$ cat src/rtl/alu_share_arb.sv
// alu_share_arb: round-robin arbiter/sequencer sharing one combinational ALU between two requesters.
//   clk, rst_n               clock, asynchronous active-low reset
//   req_valid/req_ready [1:0] per-requester operation handshake; req_op*/req_a*/req_b* operation fields
//   rsp_valid/rsp_ready [1:0] per-requester result handshake; rsp_result/rsp_zero registered result
//   alu_op/alu_a/alu_b       latched operation driven to the shared ALU
//   alu_result/alu_zero      combinational ALU return
module alu_share_arb #(
  parameter int WIDTH = 32
) (
  input  logic             clk,
  input  logic             rst_n,
  input  logic [1:0]       req_valid,
  output logic [1:0]       req_ready,
  input  logic [2:0]       req_op0,
  input  logic [2:0]       req_op1,
  input  logic [WIDTH-1:0] req_a0,
  input  logic [WIDTH-1:0] req_a1,
  input  logic [WIDTH-1:0] req_b0,
  input  logic [WIDTH-1:0] req_b1,
  output logic [1:0]       rsp_valid,
  input  logic [1:0]       rsp_ready,
  output logic [WIDTH-1:0] rsp_result,
  output logic             rsp_zero,
  output logic [2:0]       alu_op,
  output logic [WIDTH-1:0] alu_a,
  output logic [WIDTH-1:0] alu_b,
  input  logic [WIDTH-1:0] alu_result,
  input  logic             alu_zero
);
  typedef enum logic [1:0] {IDLE, EXEC, RESP} state_t;
  state_t state, state_nxt;
  logic rr, owner, gnt, acc;
  always_ff @(posedge clk or negedge rst_n) begin
    if (!rst_n) state <= IDLE;
    else state <= state_nxt;
  end
  always_comb begin
    state_nxt = (state == IDLE) ? (acc ? EXEC : IDLE) :
                (state == EXEC) ? RESP :
                (rsp_ready[owner] ? IDLE : RESP);
  end
  // gnt is the requester index: the pointer breaks ties, otherwise the lone valid one wins
  always_comb begin
    gnt = (&req_valid) ? rr : req_valid[1];
    acc = (state == IDLE) && (|req_valid);
    req_ready = (acc && rst_n) ? {gnt, ~gnt} : 2'b00;
    rsp_valid = (state == RESP) ? {owner, ~owner} : 2'b00;
  end
  // the ALU inputs are the latched registers themselves, so they only move on an accept
  always_ff @(posedge clk or negedge rst_n) begin
    if (!rst_n) begin
      rr <= 1'b0;
      owner <= 1'b0;
      alu_op <= '0;
      alu_a <= '0;
      alu_b <= '0;
      rsp_result <= '0;
      rsp_zero <= 1'b0;
    end else begin
      if (acc) begin
        owner <= gnt;
        rr <= ~gnt;
        alu_op <= gnt ? req_op1 : req_op0;
        alu_a <= gnt ? req_a1 : req_a0;
        alu_b <= gnt ? req_b1 : req_b0;
      end
      if (state == EXEC) begin
        rsp_result <= alu_result;
        rsp_zero <= alu_zero;
      end
    end
  end
endmodule

$ cat config.mk
export PLATFORM = asap7
export DESIGN_NAME = alu_share_arb
export DESIGN_NICKNAME = d
export VERILOG_FILES = /design/src/rtl/alu_share_arb.sv
export SDC_FILE = /design/constraint.sdc
export NUM_CORES = 1
export LEC_CHECK = 0
export CAP_MARGIN = 40
export CORE_ASPECT_RATIO = 1.5
export CORE_MARGIN = 1
export CORE_UTILIZATION = 50
export CORNER = TC
export CTS_BUF_LIST = BUFx16f_ASAP7_75t_R
export DETAILED_ROUTE_END_ITERATION = 10
export DONT_BUFFER_PORTS = 1
export GPL_TIMING_DRIVEN = 0
export HOLD_SLACK_MARGIN = 6.0
export PLACE_DENSITY_LB_ADDON = 0.12
export SLEW_MARGIN = 20
export SYNTH_ARGS = -nofsm -noshare
export SYNTH_HDL_FRONTEND = slang
export SYNTH_SLANG_ARGS = --single-unit
$ cat constraint.sdc
# times in ps, capacitances in fF
create_clock -name clk -period 230 [get_ports clk]
set_input_delay 23 -clock clk [delete_from_list [all_inputs] [get_ports clk]]
set_output_delay 23 -clock clk [all_outputs]
set_load 0.5 [all_outputs]
==> impl_metrics.ini, run 1 <==
[timing]
finalMaxSlewViolations = 0
fmax_ghz = 3.77
finalSetupViolations = 72
worst_slew_pin_slew_ps = 221
hold_slack_ps = 4.69
fin_skew_ps = 3.43
fin_setup_tns_ps = -1711
max_slew_margin_pct = 31.1
worst_slack_ps = -35.1
rsz0062_at_grt = yes
min_period_over_period_pct = 115
layout_min_cycle_time_ps = 265
hold_violations = 0

[floorplanning]
io_pins = 277
die_width_um = 11.4
die_y_um = 16.1
dieArea_sq_um = 183
core_sq_um = 129
start_util_pct = 51.3
rows = 51

[critical_path]
max_stage_delay_ps = 66
worstPathMaxFanout = 6
startpoint_type = flop
arrival_ps = 305
crit_buf_inv = 3
worstSetupEndpointType = flop
path_delay_family = compound AO/OA/AOI/OAI gates
cp.required_ps = 270
path_cells = AND2x4, OA211x2, BUFx3, BUFx6f, BUFx4, AO222x2
worstSetupPathType = reg -> reg
slowest_stage = DFFASRHQNx1

[clocking]
clkTransAtPathRegs_ps = 12
clock_sinks = 104
cts_buffer_depth = 2
cts_made_buffers = 9
cts_tree = built
root_buffer = BUFx16f
clkLatencyLatePin_ps = 48
htree_levels = 3

[routing]
wl_per_cell_um = 2.40
wl_um = 2150
wl_m2_um = 533
wl_m3_um = 1080
first_pass_iters = 4
vias_per_cell = 6.88
wl_m4_um = 352
dr_total_vias = 6167
route.detailed.drc = 0
drtIter0Drc = 249
ant_nets = 0

[synth]
yosysMostFrequentCell = INVx1
synth_top_cell_area_share_pct = 59.7
ys_ff_latch = 104
syn_inst = 391
synth_async_sr_flop_share_pct = 100
ys_types = 14
ys_warn_count = 1
synthFlopType = DFFASRHQNx1
avgSynthCellArea_sq_um = 0.169
synthTopCellsByCount = 107 x INVx1, 104 x DFFASRHQNx1, 67 x AO222x2, 36 x AO21x1, 35 x AND3x1
synth_top_area_cell = DFFASRHQNx1
syn-cell-area_sq_um = 66.0
synth_seq_area_share_pct = 59.7
synthTopCellsByArea = DFFASRHQNx1 60%, AO222x2 18%, INVx1 7.1%

[placed_design]
pre_cts_ws_ps = -24.7
io_buffers = 0
hpwl_um = 1280
gp_congestion = 0.574

[run_status]
failed_checks = negative setup slack
outcome = complete, but fails checks

[finish]
num-fill-cells = 533
seq_area_sq_um = 39.4
area_delta_synth_final_pct = 50.3
layout.nets = 964
drive_above_1_share_pct = 51.0
multiInputGateArea_sq_um = 19.0
antennaDiodeCount = 0

[grt]
grt_max_degree = 105
grt_pass1_vias = 5188
grt_pass1_wl_um = 2670
grt.total_usage_pct = 11.7
grt_overflow = 0

[power_and_ir_drop]
vdd_drop_max_uv = 10700
power_density_nw_per_um2 = 27000
p_leak_nw = 68.4

[job]
cap_violations = 0

[worst_hold_path]
holdCritPathClass = in -> reg
==> path summary, 6_finish.rpt <==
path                             endpoint  slack (ps)  depth (start not counted)            from
setup / recovery                alu_b[16]         -35                          6        state[0]
hold reg to reg            rsp_result[16]          71                          2  rsp_result[16]
setup reg to reg                alu_b[16]         -35                          6        state[0]
min in group asynchronous       alu_b[16]           8                          3           rst_n
hold / removal                  alu_a[29]           5                          2      req_a0[29]
max in group asynchronous       alu_a[19]         143                          3           rst_n
==> cell type report <==
type,instances,share of cell area [%]
sequential,104,39.7
timing repair buffer,288,21.9
multi-input combinational,147,19.2
inverter,107,4.74
tie,104,4.58
buffer,30,3.69
tap,102,3.00
clock buffer,9,2.91
clock inverter,5,0.338
==> logic make-up (layout without fill, tap and decap cells) <==
kind of cell           count (synthesis)  in the layout  synth area share [%]
buffers and inverters                139            439                  11.6
AO/OA/AOI/OAI                        107            107                  23.2
flip-flops                           104            104                  59.7
AND/OR/NAND/NOR                       40             40                  5.39
other                                  1            104                0.0662
==> worst register-to-register path, delay by kind of cell (launching register included) <==
family / cells / stage delay [ps]
AND/OR/NAND/NOR: 1 / 28
AO/OA/AOI/OAI: 2 / 84
flip-flops: 1 / 66
buffers and inverters: 3 / 80
==> repair_timing <==
action | in CTS | in global routing
pin swaps | 2 | 2
gates cloned | 1 | 1
setup endpoints to repair | 72 | 101
endpoints found under the hold margin | 205 | 69
setup buffers | 8 | 4
hold buffers | 124 | 150
==> cells in the final DEF, fill, tap and decap left out <==
| master | synthesis | layout |
|---|---|---|
| AND2x2 | 3 | 1 |
| AND2x4 | 1 | 3 |
| AND3x1 | 35 | 35 |
| AO21x1 | 36 | 36 |
| AO222x2 | 67 | 67 |
| BUFx12f | 2 | 7 |
| BUFx16f | 0 | 9 |
| BUFx2 | 26 | 286 |
| BUFx3 | 0 | 16 |
| BUFx4 | 0 | 1 |
| BUFx6f | 4 | 7 |
| BUFx8 | 0 | 1 |
| DFFASRHQNx1 | 104 | 104 |
| INVx1 | 107 | 107 |
| INVx2 | 0 | 1 |
| INVx3 | 0 | 3 |
| INVx4 | 0 | 1 |
| NAND2x1 | 1 | 1 |
| OA211x2 | 2 | 2 |
| OAI21x1 | 2 | 2 |
| TIEHIx1 | 1 | 104 |
==> layer usage <==
layer / up-vias / GRT usage, % / part of all wire, %
M1: 2075 / - / -
M2: 3179 / 21.0 / 25
M3: 735 / 23.2 / 50
M4: 178 / 6.88 / 16
M5: 0 / 7.00 / 8.2
M6: 0 / 0 / 0
M7: - / 0 / 0
==> per-stage QoR <==
| stage | power [mW] | area [sq um] | std cells | utilization (%) |
|---|---|---|---|---|
| final | 2.68 | 99.3 | 896 | 77.2 |
| after floorplan | 1.85 | 70.6 | 494 | - |
| after detailed placement | 2.00 | 73.5 | 596 | 57.2 |
| after global routing | 2.76 | 99.3 | 896 | 77.2 |
| after CTS | 2.57 | 87.4 | 742 | 68.0 |
| after global placement | 1.99 | 73.5 | 596 | 57.2 |
==> power breakdown <==
| group | internal, mW | total [mW] | switching, mW |
|---|---|---|---|
| sequential | 0.908 | 0.995 | 0.0870 |
| clock | 0.276 | 0.475 | 0.199 |
| combinational | 0.624 | 1.21 | 0.587 |
==> state kept, by name, summed over array words and instances, names as in the netlist <==
register    flops
owner           1
alu_b          32
rr              1
alu_op          3
state           2
alu_a          32
rsp_zero        1
rsp_result     32
(Power assumes the default switching activity.)
==> run 2, diff against run 1 <==
--- a/config.mk
+++ b/config.mk
@@ -8,7 +8,7 @@
 export CAP_MARGIN = 40
 export CORE_ASPECT_RATIO = 1.5
 export CORE_MARGIN = 1
-export CORE_UTILIZATION = 50
+export CORE_UTILIZATION = 30
 export CORNER = TC
 export CTS_BUF_LIST = BUFx16f_ASAP7_75t_R
 export DETAILED_ROUTE_END_ITERATION = 10
==> impl_metrics.ini, run 2 (synthesis gave the netlist of run 1 again) <==
[routing]
ant_nets = 0
vias_per_cell = 6.44
first_pass_iters = 4
drtIter0Drc = 161
wl_m2_um = 622
wl_um = 2160
wl_m3_um = 1050
route.detailed.drc = 0
dr_total_vias = 6104
wl_m4_um = 294
wl_per_cell_um = 2.27

[timing]
hold_slack_ps = 3.44
worst_slack_ps = -33.1
finalMaxSlewViolations = 0
min_period_over_period_pct = 114
fin_skew_ps = 4.67
finalSetupViolations = 70
rsz0062_at_grt = yes
fmax_ghz = 3.80
layout_min_cycle_time_ps = 263
worst_slew_pin_slew_ps = 228
max_slew_margin_pct = 28.6
hold_violations = 0

[critical_path]
slowest_stage = DFFASRHQNx1
path_cells = AND2x4, OA211x2, BUFx12f, BUFx12f, AND2x4
worstSetupPathType = reg -> out
worstPathMaxFanout = 3
worstSetupEndpointType = primary output
startpoint_type = flop
cp.required_ps = 207
arrival_ps = 240
max_stage_delay_ps = 64

[finish]
antennaDiodeCount = 0
num-fill-cells = 1002
reg_top3 = alu_a (32), alu_b (32), rsp_result (32)
layout_commonest_cell = BUFx2
layout.nets = 982
final_core_util_pct = 46.6
drive_above_1_share_pct = 52.3
fin_cells = 948
area_delta_synth_final_pct = 53.7
layout_common_cells = 302 x BUFx2, 107 x INVx1, 104 x DFFASRHQNx1, 104 x TIEHIx1, 67 x AO222x2

[placed_design]
gp_congestion = 0.562
pre_cts_ws_ps = -28.4
io_buffers = 0
placed_cells = 628
hpwl_um = 1400

[run_status]
failed_checks = negative setup slack
outcome = complete, but fails checks

[clocking]
clkTransAtPathRegs_ps = 13
clock_sinks = 104
root_buffer = BUFx16f
htree_levels = 3
cts_buffer_depth = 2
cts_tree = built
cts_made_buffers = 9
clkLatencyLatePin_ps = 50

[grt]
grt_max_degree = 105
grt_pass1_wl_um = 2810
grt.total_usage_pct = 8.05
grt_overflow = 0
grt_pass1_vias = 5229

[floorplanning]
start_util_pct = 30.3
die_y_um = 20.2
die_width_um = 14.1
dieArea_sq_um = 285
io_pins = 277
core_sq_um = 218
rows = 67

[job]
cap_violations = 0

[power_and_ir_drop]
vdd_drop_max_uv = 6150
p_leak_nw = 69.2
power_density_nw_per_um2 = 26400

[worst_hold_path]
holdCritPathClass = in -> reg
-- run 2: cell types whose count changed in the layout (fill, tap and decap cells not counted), sizes merged --
| cell | before | now |
|---|---|---|
| BUF | 327 | 345 |
| INV | 112 | 114 |
-- run 2: timing repair --
action | 4_1_cts | 5_1_grt
pin swaps | 2 | 4
hold buffers | 132 | 159
endpoints found under the hold margin | 205 | 70
setup buffers | 11 | 3
gates cloned | 1 | 0
setup endpoints to repair | 95 | 103
-- run 2: per-stage QoR --
stage	setup TNS, ps	instance area [sq um]	power, mW
2_1_floorplan	-477	70.6	1.85
4_1_cts	-2052	89.5	2.63
3_3_place_gp	-1503	74.5	2.01
6_report	-1052	102	2.68
3_5_place_dp	-1531	74.5	2.02
5_1_grt	-1664	102	2.78
-- run 2: final cells by class --
type / count / area, sq um / share of cell area [%]
Sequential cell: 104 / 39.4 / 38.8
Inverter: 107 / 4.72 / 4.65
Clock buffer: 9 / 2.89 / 2.84
Clock inverter: 7 / 0.408 / 0.402
Tie cell: 104 / 4.55 / 4.48
Tap cell: 134 / 3.91 / 3.85
Timing Repair Buffer: 306 / 23.1 / 22.8
Buffer: 30 / 3.44 / 3.39
Multi-Input combinational cell: 147 / 19.1 / 18.8
-- run 2: path summary, 6_finish.rpt --
path / end / start / slack [ps] / cells after the start
worst min register to register: rsp_result[2] / rsp_result[2] / 72 / 2
worst max register to register: alu_a[6] / state[1] / -20 / 6
worst min-delay path: alu_b[0] / req_b0[0] / 3 / 2
max in group asynchronous: alu_a[8] / rst_n / 138 / 3
worst max-delay path: req_ready[1] / state[1] / -33 / 5
min in group asynchronous: rsp_result[5] / rst_n / 9 / 3
-- run 2: worst max-delay path: cells and delay by family, from the launching register on --
family	cells	cell delay, ps
buf+inv	2	38
flops	1	64
compound gates	1	43
simple gates	2	43
-- run 2: metal layers --
layer | part of all wire [%] | GRT usage, % | vias up
M6 | 0 | 0 | 0
M5 | 8.7 | 4.36 | 0
M2 | 29 | 14.3 | 3211
M1 | - | - | 2113
M4 | 14 | 4.62 | 184
M3 | 49 | 16.4 | 596
M7 | 0 | 0 | -
-- run 2: power by group --
| part | leakage, nW | switching [mW] | internal, mW | total [mW] |
|---|---|---|---|---|
| registers | 17.7 | 0.0762 | 0.907 | 0.984 |
| logic | 46.5 | 0.585 | 0.632 | 1.22 |
| clock network | 4.96 | 0.206 | 0.276 | 0.482 |
| total | 69.2 | 0.867 | 1.82 | 2.68 |
==> run 3, diff against run 2 <==
==> constraint.sdc (replaced) <==
# times in ps, capacitances in fF
create_clock -name clk -period 230 [get_ports clk]
set_input_delay 11.5 -clock clk [delete_from_list [all_inputs] [get_ports clk]]
set_output_delay 11.5 -clock clk [all_outputs]
set_load 0.5 [all_outputs]
==> impl_metrics.ini, run 3 (synthesis gave the netlist of run 1 again) <==
[worst_hold_path]
holdCritPathClass = in -> reg
holdPathEnd = alu_b[31]
hold_start = req_b1[31]
min_path_cells = 2

[timing]
hold_violations = 67
min_period_over_period_pct = 108
fmax_ghz = 4.01
finalSetupViolations = 60
finalMaxSlewViolations = 0
fin_skew_ps = 3.93
max_slew_margin_pct = 11.8
layout_min_cycle_time_ps = 249
hold_slack_ps = -11.5
rsz0062_at_grt = yes
worst_slack_ps = -19.1
worst_slew_pin_slew_ps = 282

[finish]
reg_top3 = alu_a (32), alu_b (32), rsp_result (32)
antennaDiodeCount = 0
area_delta_synth_final_pct = 52.5
layout.nets = 979
layout_commonest_cell = BUFx2
drive_above_1_share_pct = 52.0
fin_cells = 944
layout_common_cells = 306 x BUFx2, 108 x INVx1, 104 x DFFASRHQNx1, 104 x TIEHIx1, 67 x AO222x2

[routing]
ant_nets = 0
wl_m4_um = 288
vias_per_cell = 6.41
wl_per_cell_um = 2.21
route.detailed.drc = 0
first_pass_iters = 4
wl_um = 2090
wl_m3_um = 1010
drtIter0Drc = 142
wl_m2_um = 617
dr_total_vias = 6055

[floorplanning]
io_pins = 277
die_width_um = 14.1
rows = 67
start_util_pct = 30.3
dieArea_sq_um = 285
die_y_um = 20.2
core_sq_um = 218

[grt]
m4_usage_pct = 4.48
gr-usage-m3_pct = 15.7
grt_max_degree = 71
grt_pass1_wl_um = 2790
grt_overflow = 0
grt.total_usage_pct = 7.87
grt_busiest_layer = M3
m2_usage_pct = 14.5
grt_pass1_vias = 5227

[critical_path]
arrival_ps = 238
path_cells = AND2x4, OA211x2, BUFx12f, BUFx12f, AND2x4
max_stage_delay_ps = 62
r2r-end = alu_a[5]
r2r_slack_ps = -15
reg2reg_depth = 6
worstSetupPathType = reg -> out
startpoint_type = flop
slowest_stage = DFFASRHQNx1
worstPathMaxFanout = 3
cp.required_ps = 219
worstSetupEndpointType = primary output
critPathLaunch = state[0]
r2r-start = state[0]

[placed_design]
gp_congestion = 0.570
hpwl_um = 1380
placed_cells = 628
io_buffers = 0
pre_cts_ws_ps = -28.8

[power_and_ir_drop]
vdd_drop_max_uv = 5530
p_leak_nw = 67.8
power_density_nw_per_um2 = 26300

[clocking]
htree_levels = 3
cts_made_buffers = 9
cts_buffer_depth = 2
clkLatencyLatePin_ps = 50
clkTransAtPathRegs_ps = 13
cts_tree = built
clock_sinks = 104
root_buffer = BUFx16f

[run_status]
outcome = complete, but fails checks
failed_checks = negative hold slack, negative setup slack

[job]
cap_violations = 0
==> run 3: cell count changes in the layout (fill, tap and decap cells not counted), sizes merged <==
cell  previous run  this run
BUF            345       342
INV            114       113
==> run 3: cell type report <==
type | instances | area (sq um)
Sequential cell | 104 | 39.4
Inverter | 107 | 4.69
Timing Repair Buffer | 304 | 22.7
Clock buffer | 9 | 2.89
Tap cell | 134 | 3.91
Buffer | 29 | 3.12
Multi-Input combinational cell | 147 | 19.1
Tie cell | 104 | 4.55
Clock inverter | 6 | 0.365
Fill cell | 1030 | 117
==> run 3: worst max-delay path by stage <==
stage | end | slack [ps] | depth (start not counted)
2_1_floorplan | alu_a[10] | -12 | 7
3_3_place_gp | alu_b[29] | -27 | 6
5_1_grt | req_ready[1] | -26 | 5
4_1_cts | req_ready[1] | -35 | 6
3_5_place_dp | alu_b[29] | -29 | 6
6_report | req_ready[1] | -19 | 5
==> run 3: worst max-delay path, delay by kind of cell (launching register included) <==
| kind | cells | cell delay, ps |
|---|---|---|
| compound gates | 1 | 42 |
| flops | 1 | 62 |
| buf+inv | 2 | 37 |
| simple gates | 2 | 44 |
==> run 3: what timing repair did <==
action	4_1_cts	5_1_grt
cloned	2	0
setup endpoints to repair	81	88
hold buffers	132	159
pin swaps	2	3
setup buffers	10	3
hold endpoints to repair	205	97
==> run 3: layer usage <==
metal  part of all wire (%)  vias up
M1                        -     2106
M2                       30     3196
M3                       48      586
M4                       14      167
M5                      8.1        0
M6                        0        0
M7                        0        -
==> run 3: power by group <==
group          internal, mW  leakage, nW  switching [mW]
Clock                 0.276         4.94           0.202
Sequential            0.907         17.7          0.0779
Combinational         0.608         45.2           0.579
Total                  1.79         67.8           0.859
==> run 3: metrics by stage <==
stage | area (sq um) | util [%] | setup TNS (ps) | total power, mW
finish | 101 | 46.2 | -687 | 2.65
global route | 101 | 46.2 | -1127 | 2.75
CTS | 89.3 | 41.0 | -1668 | 2.62
detailed placement | 74.5 | 34.2 | -1426 | 2.02
global placement | 74.5 | 34.2 | -1340 | 2.01
floorplan | 70.6 | - | -470 | 1.85
